==> config.mk <==
export PLATFORM = ihp-sg13g2
export DESIGN_NAME = ccr_branch_unit
export DESIGN_NICKNAME = d
export VERILOG_FILES = /design/src/rtl/ccr_branch_unit.sv
export SDC_FILE = /design/constraint.sdc
export NUM_CORES = 1
export LEC_CHECK = 0
export BUFFER_PORTS_ARGS = -buffer_cell sg13g2_buf_2
export CAP_MARGIN = 15
export CORE_MARGIN = 24
export CORE_UTILIZATION = 40
export DETAILED_ROUTE_END_ITERATION = 6
export PLACE_DENSITY = 0.66
export SYNTH_ARGS = -nofsm -noshare
export SYNTH_HDL_FRONTEND = slang
export SYNTH_SLANG_ARGS = --single-unit
export TNS_END_PERCENT = 30
==> constraint.sdc <==
create_clock -name clk -period 0.8 [get_ports clk]
set_input_delay 0.04 -clock clk [delete_from_list [all_inputs] [get_ports clk]]
set_output_delay 0.04 -clock clk [all_outputs]
set_load 0.005 [all_outputs]
==> src/rtl/ccr_branch_unit.sv <==
// Architectural condition-code register (Z/N/C) with jump evaluation, taken-jump flag clearing
// and a LIFO shadow stack for interrupt save/RTI. Optional macro: FLAG_BYPASS_EN.
module ccr_branch_unit #(
  parameter int         DEPTH     = 4,
  parameter logic [2:0] RESET_CCR = 3'b000,
  localparam int        LVL_W     = $clog2(DEPTH + 1)
) (
  input  logic             clk,
  input  logic             rst,
  input  logic [2:0]       alu_flag,
  input  logic [2:0]       flag_we,
  input  logic             jmp_valid,
  input  logic [1:0]       jmp_cond,
  input  logic             int_save,
  input  logic             rti_restore,
  output logic [2:0]       ccr,
  output logic             branch_taken,
  output logic [LVL_W-1:0] stack_level,
  output logic             stack_ovf,
  output logic             stack_unf
);

  localparam int               IDX_W      = (DEPTH > 1) ? $clog2(DEPTH) : 1;
  localparam logic [LVL_W-1:0] FULL_LEVEL = LVL_W'(DEPTH);

  logic [2:0]       stack_mem [DEPTH];
  logic [2:0]       written;
  logic [2:0]       eff;
  logic [2:0]       clr;
  logic [2:0]       ccr_upd;
  logic             stack_empty;
  logic             stack_full;
  logic             do_push;
  logic             do_pop;
  logic [IDX_W-1:0] push_idx;
  logic [IDX_W-1:0] top_idx;

  assign written = (flag_we & alu_flag) | (~flag_we & ccr);

`ifdef FLAG_BYPASS_EN
  // Jumps resolving alongside the flag-producing op see the new flags.
  assign eff = written;
`else
  assign eff = ccr;
`endif

  // NOTE: every variable assigned in always_comb gets a default first, so no latch is inferred.
  always_comb begin
    branch_taken = 1'b0;
    if (jmp_valid) begin
      case (jmp_cond)
        2'b00:   branch_taken = eff[0];
        2'b01:   branch_taken = eff[1];
        2'b10:   branch_taken = eff[2];
        default: branch_taken = 1'b1;
      endcase
    end
  end

  // Only the tested flag is cleared, and only when its jump is taken; JMP clears nothing.
  assign clr     = {3{branch_taken}} & {jmp_cond == 2'b10, jmp_cond == 2'b01, jmp_cond == 2'b00};
  assign ccr_upd = written & ~clr;

  assign stack_empty = (stack_level == '0);
  assign stack_full  = (stack_level == FULL_LEVEL);
  assign do_pop      = rti_restore && !stack_empty;
  assign do_push     = int_save && !rti_restore && !stack_full;
  assign push_idx    = stack_level[IDX_W-1:0];
  assign top_idx     = IDX_W'(stack_level - 1'b1);

  // NOTE: shadow entries carry no reset; stack_level alone marks which entries are valid.
  always_ff @(posedge clk) begin
    if (do_push) stack_mem[push_idx] <= ccr;
  end

  // NOTE: sequential state uses non-blocking assignments so every register sees pre-edge values.
  always_ff @(posedge clk) begin
    if (rst) begin
      ccr         <= RESET_CCR;
      stack_level <= '0;
      stack_ovf   <= 1'b0;
      stack_unf   <= 1'b0;
    end else begin
      ccr <= do_pop ? stack_mem[top_idx] : ccr_upd;
      if (do_pop)       stack_level <= stack_level - 1'b1;
      else if (do_push) stack_level <= stack_level + 1'b1;
      if (int_save && !rti_restore && stack_full) stack_ovf <= 1'b1;
      if (rti_restore && stack_empty)             stack_unf <= 1'b1;
    end
  end

endmodule

==> impl_metrics.py, run 1 <==
metrics = {
    "sta": {
        "min_period_over_period": 1.01,
        "slew_violations": 0,
        "rsz0062_at_grt": "yes",
        "hold_violations": 0,
        "drv_fanout": 0,
        "fin_crit_ns": 0.806,
        "max_freq_mhz": 1240,
        "layout_setup_ws_ns": -0.00630,
        "relSlewSlack": 0.941,
        "fin_worst_skew_ns": 0.00623,
        "setup_violations": 1,
        "worst_pin_slew_ns": 0.148,
    },
    "drt": {
        "avgRoutedWirePerCell_um": 23.8,
        "firstDrtPassIters": 4,
        "drtAntennaViolNets": 0,
        "drc": 0,
        "drt-initial-drc-count": 49,
        "vias": 831,
        "viasPerCell": 5.47,
        "drt-total-wl_um": 3620,
    },
    "clocking": {
        "root_buffer": "buf_2",
        "cts_buffer_depth": 2,
        "postCtsHoldBufs": 0,
        "cts_buffers": 5,
        "htree_levels": 2,
        "clkLatencyLatePin_ns": 0.19,
        "cts_sinks": 20,
        "cts.clk_slew.worst_paths_ns": 0.06,
        "cts_tree": "built",
    },
    "global_routing": {
        "grt_first_pass_wirelength_um": 5980,
        "grt_max_degree": 9,
        "grt_usage": 0.0401,
        "grt_overflow_total": 0,
        "grt_pass1_vias": 923,
        "antenna_found_initial": 0,
    },
    "pwr": {
        "vdd_drop_max_mv": 5.79,
        "finalPower_w": 0.00200,
        "powerDensity_nw_per_um2": 834,
        "leakagePower_nw": 135,
    },
    "worst_setup_path": {
        "critPathCaptureType": "register",
        "r2r_setup_slack_ns": -0.006,
        "rr_worst_depth": 6,
        "crit_arrival_ns": 0.89,
        "critPathKind": "reg2reg",
        "cp_num_cells": 6,
        "worstPathRequired_ns": 0.88,
        "cp_slowest_cell": "dfrbpq_2",
        "crit_chain": "buf_2 -> buf_2 -> nand3b_1 -> a21oi_1 -> a21oi_1 -> nor2_1",
        "cp_slowest_stage_delay_ns": 0.21,
        "critPathMaxFanout": 5,
        "path_buf_inv": 2,
        "setup.worst_path.start_class": "register",
        "crit_family": "flip-flops",
    },
    "finish": {
        "final_cell_mix": "30 x buf_2, 20 x tiehi, 16 x dfrbpq_1",
        "fin_nets": 167,
        "area_growth_pct": 25.4,
        "n_antenna_cell": 0,
        "final_core_util": 0.541,
        "layout_commonest_cell": "buf_2",
        "drive_above_1_share": 0.309,
        "stdcell_area_um2": 2400,
        "nFillCells": 270,
    },
    "synth": {
        "yosys-top-cells-area": "dfrbpq_1 51%, mux2_1 14%, mux4_1 6.0%",
        "yosysTopAreaCellShare": 0.511,
        "syn_area_um2": 1920,
        "synth_comb_area_leader": "multiplexers",
        "synth_cell_types": 27,
        "syn_inst": 94,
        "synth_compound_area_frac": 0.0710,
        "synthXorXnorAreaFrac": 0.00757,
        "synth-simple-area-share": 0.164,
        "synth_warnings": 1,
        "synth-seq-cells": 20,
        "yosys-mux-area-fraction": 0.202,
        "ys.flop_type": "dfrbpq_1",
        "ys_seq_area_frac": 0.511,
        "syn_area_per_cell_um2": 20.4,
        "synth_top_cell_by_area": "dfrbpq_1",
    },
    "run": {
        "maxCapViolCount": 0,
    },
    "placed_design": {
        "gp_congestion": 0.542,
        "post_dp_cell_area_um2": 2300,
        "place_ws_ns": -0.0239,
        "hpwl_um": 3000,
        "port_buffers": 21,
    },
    "floorplanning": {
        "pin_count": 22,
        "die_h_um": 117,
        "taps": 0,
        "num_rows": 17,
        "dieArea_um2": 13700,
        "die_x_um": 117,
        "start_util": 0.432,
        "core_area_um2": 4440,
    },
    "worst_hold_path": {
        "holdPathStages": 2,
        "hold_path.class": "in2reg",
    },
    "run_status": {
        "outcome": "complete, but fails checks",
        "violations": "setup timing",
    },
}
==> cells in the mapped netlist (2+ instances only) <==
library cell  number
inv_1              2
nor2b_1            3
a21oi_1           12
nor2_1             3
dfrbpq_1          20
nand2_1            5
nand2b_1           4
buf_8              2
nand3_1            6
mux2_1            15
o21ai_1            3
mux4_1             3
nand3b_1           2
==> routing by layer <==
metal	routed length [um]	vias up	part of all wire	track usage
Metal1	-	449	-	-
Metal2	1970	376	0.54	0.103
Metal3	1620	6	0.45	0.0619
Metal4	32	0	0.0088	0
Metal5	0	-	0	0
==> final timing paths <==
kind | end | startpoint
min | ccr[2] | rst
min reg2reg | stack_unf | stack_unf
max reg2reg | stack_level[1] | stack_level[1]
max | stack_level[1] | stack_level[1]
==> state kept, by name, summed over array words and instances (netlist names) <==
name         cells
stack_mem       12
stack_level      3
ccr              3
stack_ovf        1
stack_unf        1
==> repair_timing <==
action	in CTS	in global routing
resized for setup	6	8
pin swaps	0	2
setup buffers	1	1
endpoints found under the setup margin	17	16
==> worst reg2reg max path: cells and delay by family, from the launching register on <==
family                 cells  stage delay, ns
AOI/OAI and AO/OA          2            0.14
DFF                        1            0.21
buffers and inverters      2            0.19
and+or+nand+nor            2            0.15
==> where the power goes <==
group          internal [W]  switching, W  total (W)
Combinational      0.000117     0.0000937   0.000211
Clock              0.000124      0.000202   0.000326
Sequential          0.00144     0.0000271    0.00147
Total               0.00168      0.000323    0.00200
==> area by class of cell <==
class | count | area (um^2) | share of cell area
clock buffers | 5 | 45.4 | 0.0189
repair buffers | 38 | 336 | 0.140
inverters | 2 | 10.9 | 0.00453
flip-flops and latches | 20 | 987 | 0.411
multi-input cells | 67 | 880 | 0.366
tie cells | 20 | 145 | 0.0604
==> kinds of logic (layout without fill, tap and decap cells) <==
kind of cell	Yosys count	count (layout)
compound gates	15	15
xor+xnor	1	1
buf+inv	6	45
flops	20	20
mux	18	18
other cells	1	20
simple gates	33	33
==> through the flow <==
stage,hold slack (ns),setup TNS (ns),cells
4_1_cts,0.0287,-0.0210,151
3_5_place_dp,0.245,-0.0969,146
2_1_floorplan,0.0927,0,113
5_1_grt,0.0206,-0.450,152
6_report,0.0339,-0.00630,152
3_3_place_gp,0.238,-0.0107,146
Note: power is estimated with default switching activity, not from simulation.
==> inputs of run 2 (changes only) <==
--- a/config.mk
+++ b/config.mk
@@ -6,4 +6,5 @@
 export NUM_CORES = 1
 export LEC_CHECK = 0
+export ABC_AREA = 1
 export BUFFER_PORTS_ARGS = -buffer_cell sg13g2_buf_2
 export CAP_MARGIN = 15
==> constraint.sdc (replaced) <==
create_clock -name clk -period 0.8 [get_ports clk]
set_input_delay 0.12 -clock clk [delete_from_list [all_inputs] [get_ports clk]]
set_output_delay 0.12 -clock clk [all_outputs]
set_load 0.005 [all_outputs]
==> run 2 against run 1 <==
Effect of this change:
- the run still ends with setup timing unresolved
- final area grew 4.8%
- non-clock buffer count grew 5
- combinational power grew 130%
- flip-flop and latch count is the same
- synthesized area shrank 3.6%
- via count grew 22%
- critical path type unchanged
- largest power group unchanged
==> impl_metrics.py, run 2 <==
metrics = {
    "synth": {
        "synth-seq-cells": 20,
        "synth_top_cell_by_area": "dfrbpq_1",
        "synth_cell_types": 20,
        "syn_area_um2": 1850,
        "synth_warnings": 1,
        "syn_inst": 126,
        "netlist_top_cells_count": "33 x nand2_1, 20 x dfrbpq_1, 14 x o21ai_1",
        "syn_area_per_cell_um2": 14.7,
        "synth.most_common_cell": "nand2_1",
        "ys_seq_area_frac": 0.530,
        "yosysTopAreaCellShare": 0.530,
        "yosys-top-cells-area": "dfrbpq_1 53%, nand2_1 13%, o21ai_1 6.9%",
        "ys.flop_type": "dfrbpq_1",
    },
    "finish": {
        "final_cell_mix": "32 x buf_2, 25 x nand2_1, 20 x tiehi",
        "layout_commonest_cell": "buf_2",
        "fin_nets": 208,
        "top_regs": "stack_mem (12), ccr (3), stack_level (3)",
        "largest_reg_flops": 12,
        "n_antenna_cell": 0,
        "largest-register": "stack_mem",
        "area_growth_pct": 36.2,
        "drive_above_1_share": 0.306,
        "final_core_util": 0.579,
    },
    "drt": {
        "firstDrtPassIters": 4,
        "drt-total-wl_um": 3900,
        "drt-initial-drc-count": 85,
        "viasPerCell": 5.16,
        "drc": 0,
        "avgRoutedWirePerCell_um": 19.9,
        "vias": 1012,
        "drtAntennaViolNets": 0,
    },
    "sta": {
        "hold_violations": 0,
        "rsz0062_at_grt": "yes",
        "min_period_over_period": 1.07,
        "fin_worst_skew_ns": 0.00852,
        "max_freq_mhz": 1170,
        "worst_pin_slew_ns": 0.156,
        "fin_setup_tns_ns": -0.353,
        "slew_violations": 0,
        "relSlewSlack": 0.938,
        "fin_crit_ns": 0.858,
        "layout_setup_ws_ns": -0.0581,
        "setup_violations": 14,
        "drv_fanout": 0,
    },
    "floorplanning": {
        "start_util": 0.425,
        "num_rows": 17,
        "core_area_um2": 4350,
        "die_h_um": 116,
        "taps": 0,
        "pin_count": 22,
        "dieArea_um2": 13500,
        "die_x_um": 116,
    },
    "placed_design": {
        "hpwl_um": 3090,
        "gp_congestion": 0.509,
        "port_buffers": 21,
    },
    "worst_setup_path": {
        "r2r_setup_slack_ns": -0.06,
        "path_buf_inv": 1,
        "cp_slowest_cell": "dfrbpq_2",
        "crit_chain": "nor2_2 -> nand2_1 -> nand2_1 -> nor2b_2 -> inv_2 -> o21ai_1 -> nor2_1",
        "crit_arrival_ns": 0.94,
        "critPathCaptureType": "register",
        "setup.worst_path.start_class": "register",
        "cp_slowest_stage_delay_ns": 0.22,
        "worstPathRequired_ns": 0.88,
        "crit_family": "simple AND/OR/NAND/NOR gates",
        "path_common_cell": "nand2_1",
        "critPathMaxFanout": 5,
        "critPathKind": "reg2reg",
    },
    "global_routing": {
        "antenna_found_initial": 0,
        "grt_usage": 0.0421,
        "grt_first_pass_wirelength_um": 6240,
        "grt_max_degree": 9,
        "grt_pass1_vias": 1016,
        "grt_overflow_total": 0,
        "use_metal3": 0.0593,
        "top_usage_layer": "Metal2",
        "gr-usage-metal4": 0,
        "grtUsagemetal2": 0.116,
    },
    "run": {
        "maxCapViolCount": 0,
    },
    "clocking": {
        "cts.clk_slew.worst_paths_ns": 0.07,
        "cts_sinks": 20,
        "clkLatencyLatePin_ns": 0.20,
        "postCtsHoldBufs": 0,
        "htree_levels": 2,
        "cts_buffers": 5,
        "cts_buffer_depth": 2,
        "root_buffer": "buf_2",
        "cts_tree": "built",
    },
    "run_status": {
        "outcome": "complete, but fails checks",
        "violations": "setup timing",
    },
    "pwr": {
        "powerDensity_nw_per_um2": 996,
        "leakagePower_nw": 123,
        "finalPower_w": 0.00251,
        "vdd_drop_max_mv": 8.84,
    },
    "worst_hold_path": {
        "hold_path.class": "in2reg",
    },
}
[run 2: kinds of logic after synthesis]
logic type | count (synthesis) | share of synthesized area
AOI/OAI and AO/OA | 31 | 0.163
other | 1 | 0.00393
and+or+nand+nor | 60 | 0.256
buffers and inverters | 13 | 0.0393
xor gates and xnor gates | 1 | 0.00785
DFF | 20 | 0.530
[run 2: final cells by class]
| cell class | count | area (um^2) |
|---|---|---|
| multi-input combinational | 92 | 842 |
| tie | 20 | 145 |
| fill | 265 | 1830 |
| timing repair buffer | 43 | 401 |
| sequential | 20 | 987 |
| clock buffer | 8 | 67.1 |
| inverter | 13 | 76.2 |
[run 2: where the power goes]
group / internal, W / switching [W]
sequential: 0.00158 / 0.0000683
combinational: 0.000221 / 0.000256
clock: 0.000166 / 0.000220
[run 2: routing by layer]
| layer | routed length, um | vias up |
|---|---|---|
| Metal5 | 0 | - |
| Metal1 | - | 548 |
| Metal4 | 172 | 0 |
| Metal2 | 2210 | 438 |
| Metal3 | 1530 | 26 |
[run 2: what timing repair did]
item,CTS,global route
setup buffers,4,0
endpoints found under the setup margin,15,21
pin swaps,3,4
resized for setup,6,14
[run 2: worst paths after layout]
check                   from         endpoint  cells past startpoint
max           stack_level[0]   stack_level[1]                      7
min                      rst           ccr[1]                      2
max reg2reg   stack_level[0]   stack_level[1]                      7
min reg2reg  stack_mem[1][1]  stack_mem[1][1]                      2
[run 2: per-stage QoR]
step / cells / hold WS [ns] / worst slack (ns) / cell area, um^2
finish: 196 / 0.0994 / -0.0581 / 2520
global route: 196 / 0.0899 / -0.128 / 2520
CTS: 196 / 0.0942 / -0.0612 / 2470
detailed placement: 184 / 0.284 / -0.0699 / 2330
global placement: 184 / 0.282 / -0.0218 / 2330
floorplan: 145 / 0.173 / -0.0267 / 1990
==> inputs of run 3 (changes only) <==
Settings changed: CELL_PAD_IN_SITES_DETAIL_PLACEMENT from default to 0, CELL_PAD_IN_SITES_GLOBAL_PLACEMENT from default to 2, CORE_UTILIZATION 40 to 31, PLACE_DENSITY 0.66 to 0.78, SKIP_CTS_REPAIR_TIMING from default to 1, TNS_END_PERCENT 30 to default.
==> run 3 against run 2 <==
Effect of this change:
- the flow still finishes with violations (setup timing)
- combinational power is 4.2% lower
- clock power is 32% higher
- register-to-register slack better by 0.02 ns
- hold slack better by 0.022 ns
- via count is 3.9% lower
- non-clock buffer count is 1 higher
- final area is 1.4% higher
- die area is 17% higher
- routed wire length is 3.5% lower
- critical path type unchanged
==> impl_metrics.py, run 3 (synthesis gave the netlist of run 2 again) <==
metrics = {
    "clocking": {
        "cts_buffer_depth": 2,
        "root_buffer": "buf_4",
        "cts.clk_slew.worst_paths_ns": 0.05,
        "htree_levels": 2,
        "cts_sinks": 20,
        "clkLatencyLatePin_ns": 0.19,
        "cts_tree": "built",
        "cts_buffers": 5,
    },
    "global_routing": {
        "grtUsagemetal2": 0.0831,
        "grt_first_pass_wirelength_um": 5780,
        "top_usage_layer": "Metal2",
        "gr-usage-metal4": 0,
        "grt_max_degree": 8,
        "use_metal3": 0.0547,
        "grt_usage": 0.0337,
        "grt_pass1_vias": 951,
        "grt_overflow_total": 0,
        "antenna_found_initial": 0,
    },
    "finish": {
        "top_regs": "stack_mem (12), ccr (3), stack_level (3)",
        "area_growth_pct": 38.1,
        "seqCellArea_um2": 987,
        "final_cell_mix": "26 x nand2_1, 24 x buf_2, 20 x tiehi",
        "largest_reg_flops": 12,
        "drive_above_1_share": 0.299,
        "n_antenna_cell": 0,
        "nFillCells": 353,
        "multiInputGateArea_um2": 842,
        "fin_nets": 209,
        "largest-register": "stack_mem",
        "layout_commonest_cell": "nand2_1",
    },
    "floorplanning": {
        "core_area_um2": 5520,
        "start_util": 0.335,
        "dieArea_um2": 15700,
        "taps": 0,
        "die_h_um": 125,
        "num_rows": 19,
        "die_x_um": 125,
        "pin_count": 22,
    },
    "pwr": {
        "leakagePower_nw": 194,
        "vdd_drop_max_mv": 12.6,
        "power_frac_clock": 0.194,
        "powerDensity_nw_per_um2": 1020,
        "p_int_w": 0.00207,
        "pwr-share-comb": 0.175,
        "p_seq_frac": 0.631,
        "switching_power_w": 0.000546,
        "p_sw_frac": 0.209,
    },
    "drt": {
        "drtAntennaViolNets": 0,
        "viasPerCell": 4.94,
        "drt-total-wl_um": 3770,
        "drc": 0,
        "avgRoutedWirePerCell_um": 19.1,
        "firstDrtPassIters": 3,
        "drt-initial-drc-count": 41,
        "vias": 973,
    },
    "sta": {
        "hold_ws_ns": 0.122,
        "layout_setup_ws_ns": -0.0362,
        "relSlewSlack": 0.950,
        "hold_violations": 0,
        "fin_worst_skew_ns": 0.00478,
        "drv_fanout": 0,
        "max_freq_mhz": 1200,
        "min_period_over_period": 1.05,
        "rsz0062_at_grt": "yes",
        "fin_crit_ns": 0.836,
        "setup_violations": 11,
        "worst_pin_slew_ns": 0.124,
        "slew_violations": 0,
    },
    "placed_design": {
        "place_ws_ns": -0.0729,
        "port_buffers": 21,
        "hpwl_um": 3060,
        "gp_congestion": 0.501,
    },
    "worst_hold_path": {
        "hold_path.class": "in2reg",
    },
    "worst_setup_path": {
        "critPathCaptureType": "register",
        "critPathMaxFanout": 6,
        "setup.worst_path.start_class": "register",
        "crit_arrival_ns": 0.90,
        "critPathKind": "reg2reg",
        "worstPathRequired_ns": 0.86,
    },
    "run_status": {
        "outcome": "complete, but fails checks",
        "violations": "setup timing",
    },
    "run": {
        "maxCapViolCount": 0,
    },
}
==> run 3: layer usage <==
metal / up-vias / share of wire / wire (um)
Metal5: - / 0 / 0
Metal4: 0 / 0.0021 / 8
Metal3: 2 / 0.44 / 1660
Metal2: 419 / 0.56 / 2100
Metal1: 552 / - / -
==> run 3: final timing paths <==
path,start,end,slack (ns),depth (start not counted)
max,stack_level[0],stack_mem[0][1],-0.04,5
min,rst,ccr[0],0.12,2
max reg2reg,stack_level[0],stack_mem[0][1],-0.04,5
min reg2reg,stack_mem[3][1],stack_mem[3][1],0.29,2
==> run 3: layout make-up <==
cell class,instances,area share
Tie cell,20,0.0569
Timing Repair Buffer,44,0.160
Multi-Input combinational cell,92,0.330
Clock buffer,8,0.0370
Inverter,13,0.0299
Sequential cell,20,0.387
==> run 3: power by group through the flow <==
stage / clock [W] / sequential (W) / combinational (W)
floorplan: 0 / 0.00165 / 0.000233
global placement: 0 / 0.00166 / 0.000415
detailed placement: 0 / 0.00166 / 0.000420
CTS: 0.000521 / 0.00165 / 0.000423
global route: 0.000562 / 0.00166 / 0.000517
finish: 0.000508 / 0.00165 / 0.000457
==> run 3: metrics by stage <==
step | instance area (um^2) | util | power [W] | instances | setup TNS [ns]
6_report | 2550 | 0.463 | 0.00261 | 197 | -0.253
5_1_grt | 2550 | 0.463 | 0.00274 | 197 | -1.47
4_1_cts | 2450 | 0.445 | 0.00259 | 192 | -0.766
3_5_place_dp | 2360 | 0.428 | 0.00209 | 184 | -0.452
3_3_place_gp | 2360 | 0.428 | 0.00208 | 184 | -0.377
2_1_floorplan | 1990 | - | 0.00188 | 145 | -0.0428
==> run 3: worst max-delay path, cell delays in order, from the launching register on <==
cell,delay (ns)
dfrbpq_2,0.21
nor2_2,0.11
buf_2,0.13
nand3_1,0.09
buf_4,0.11
o21ai_1,0.07
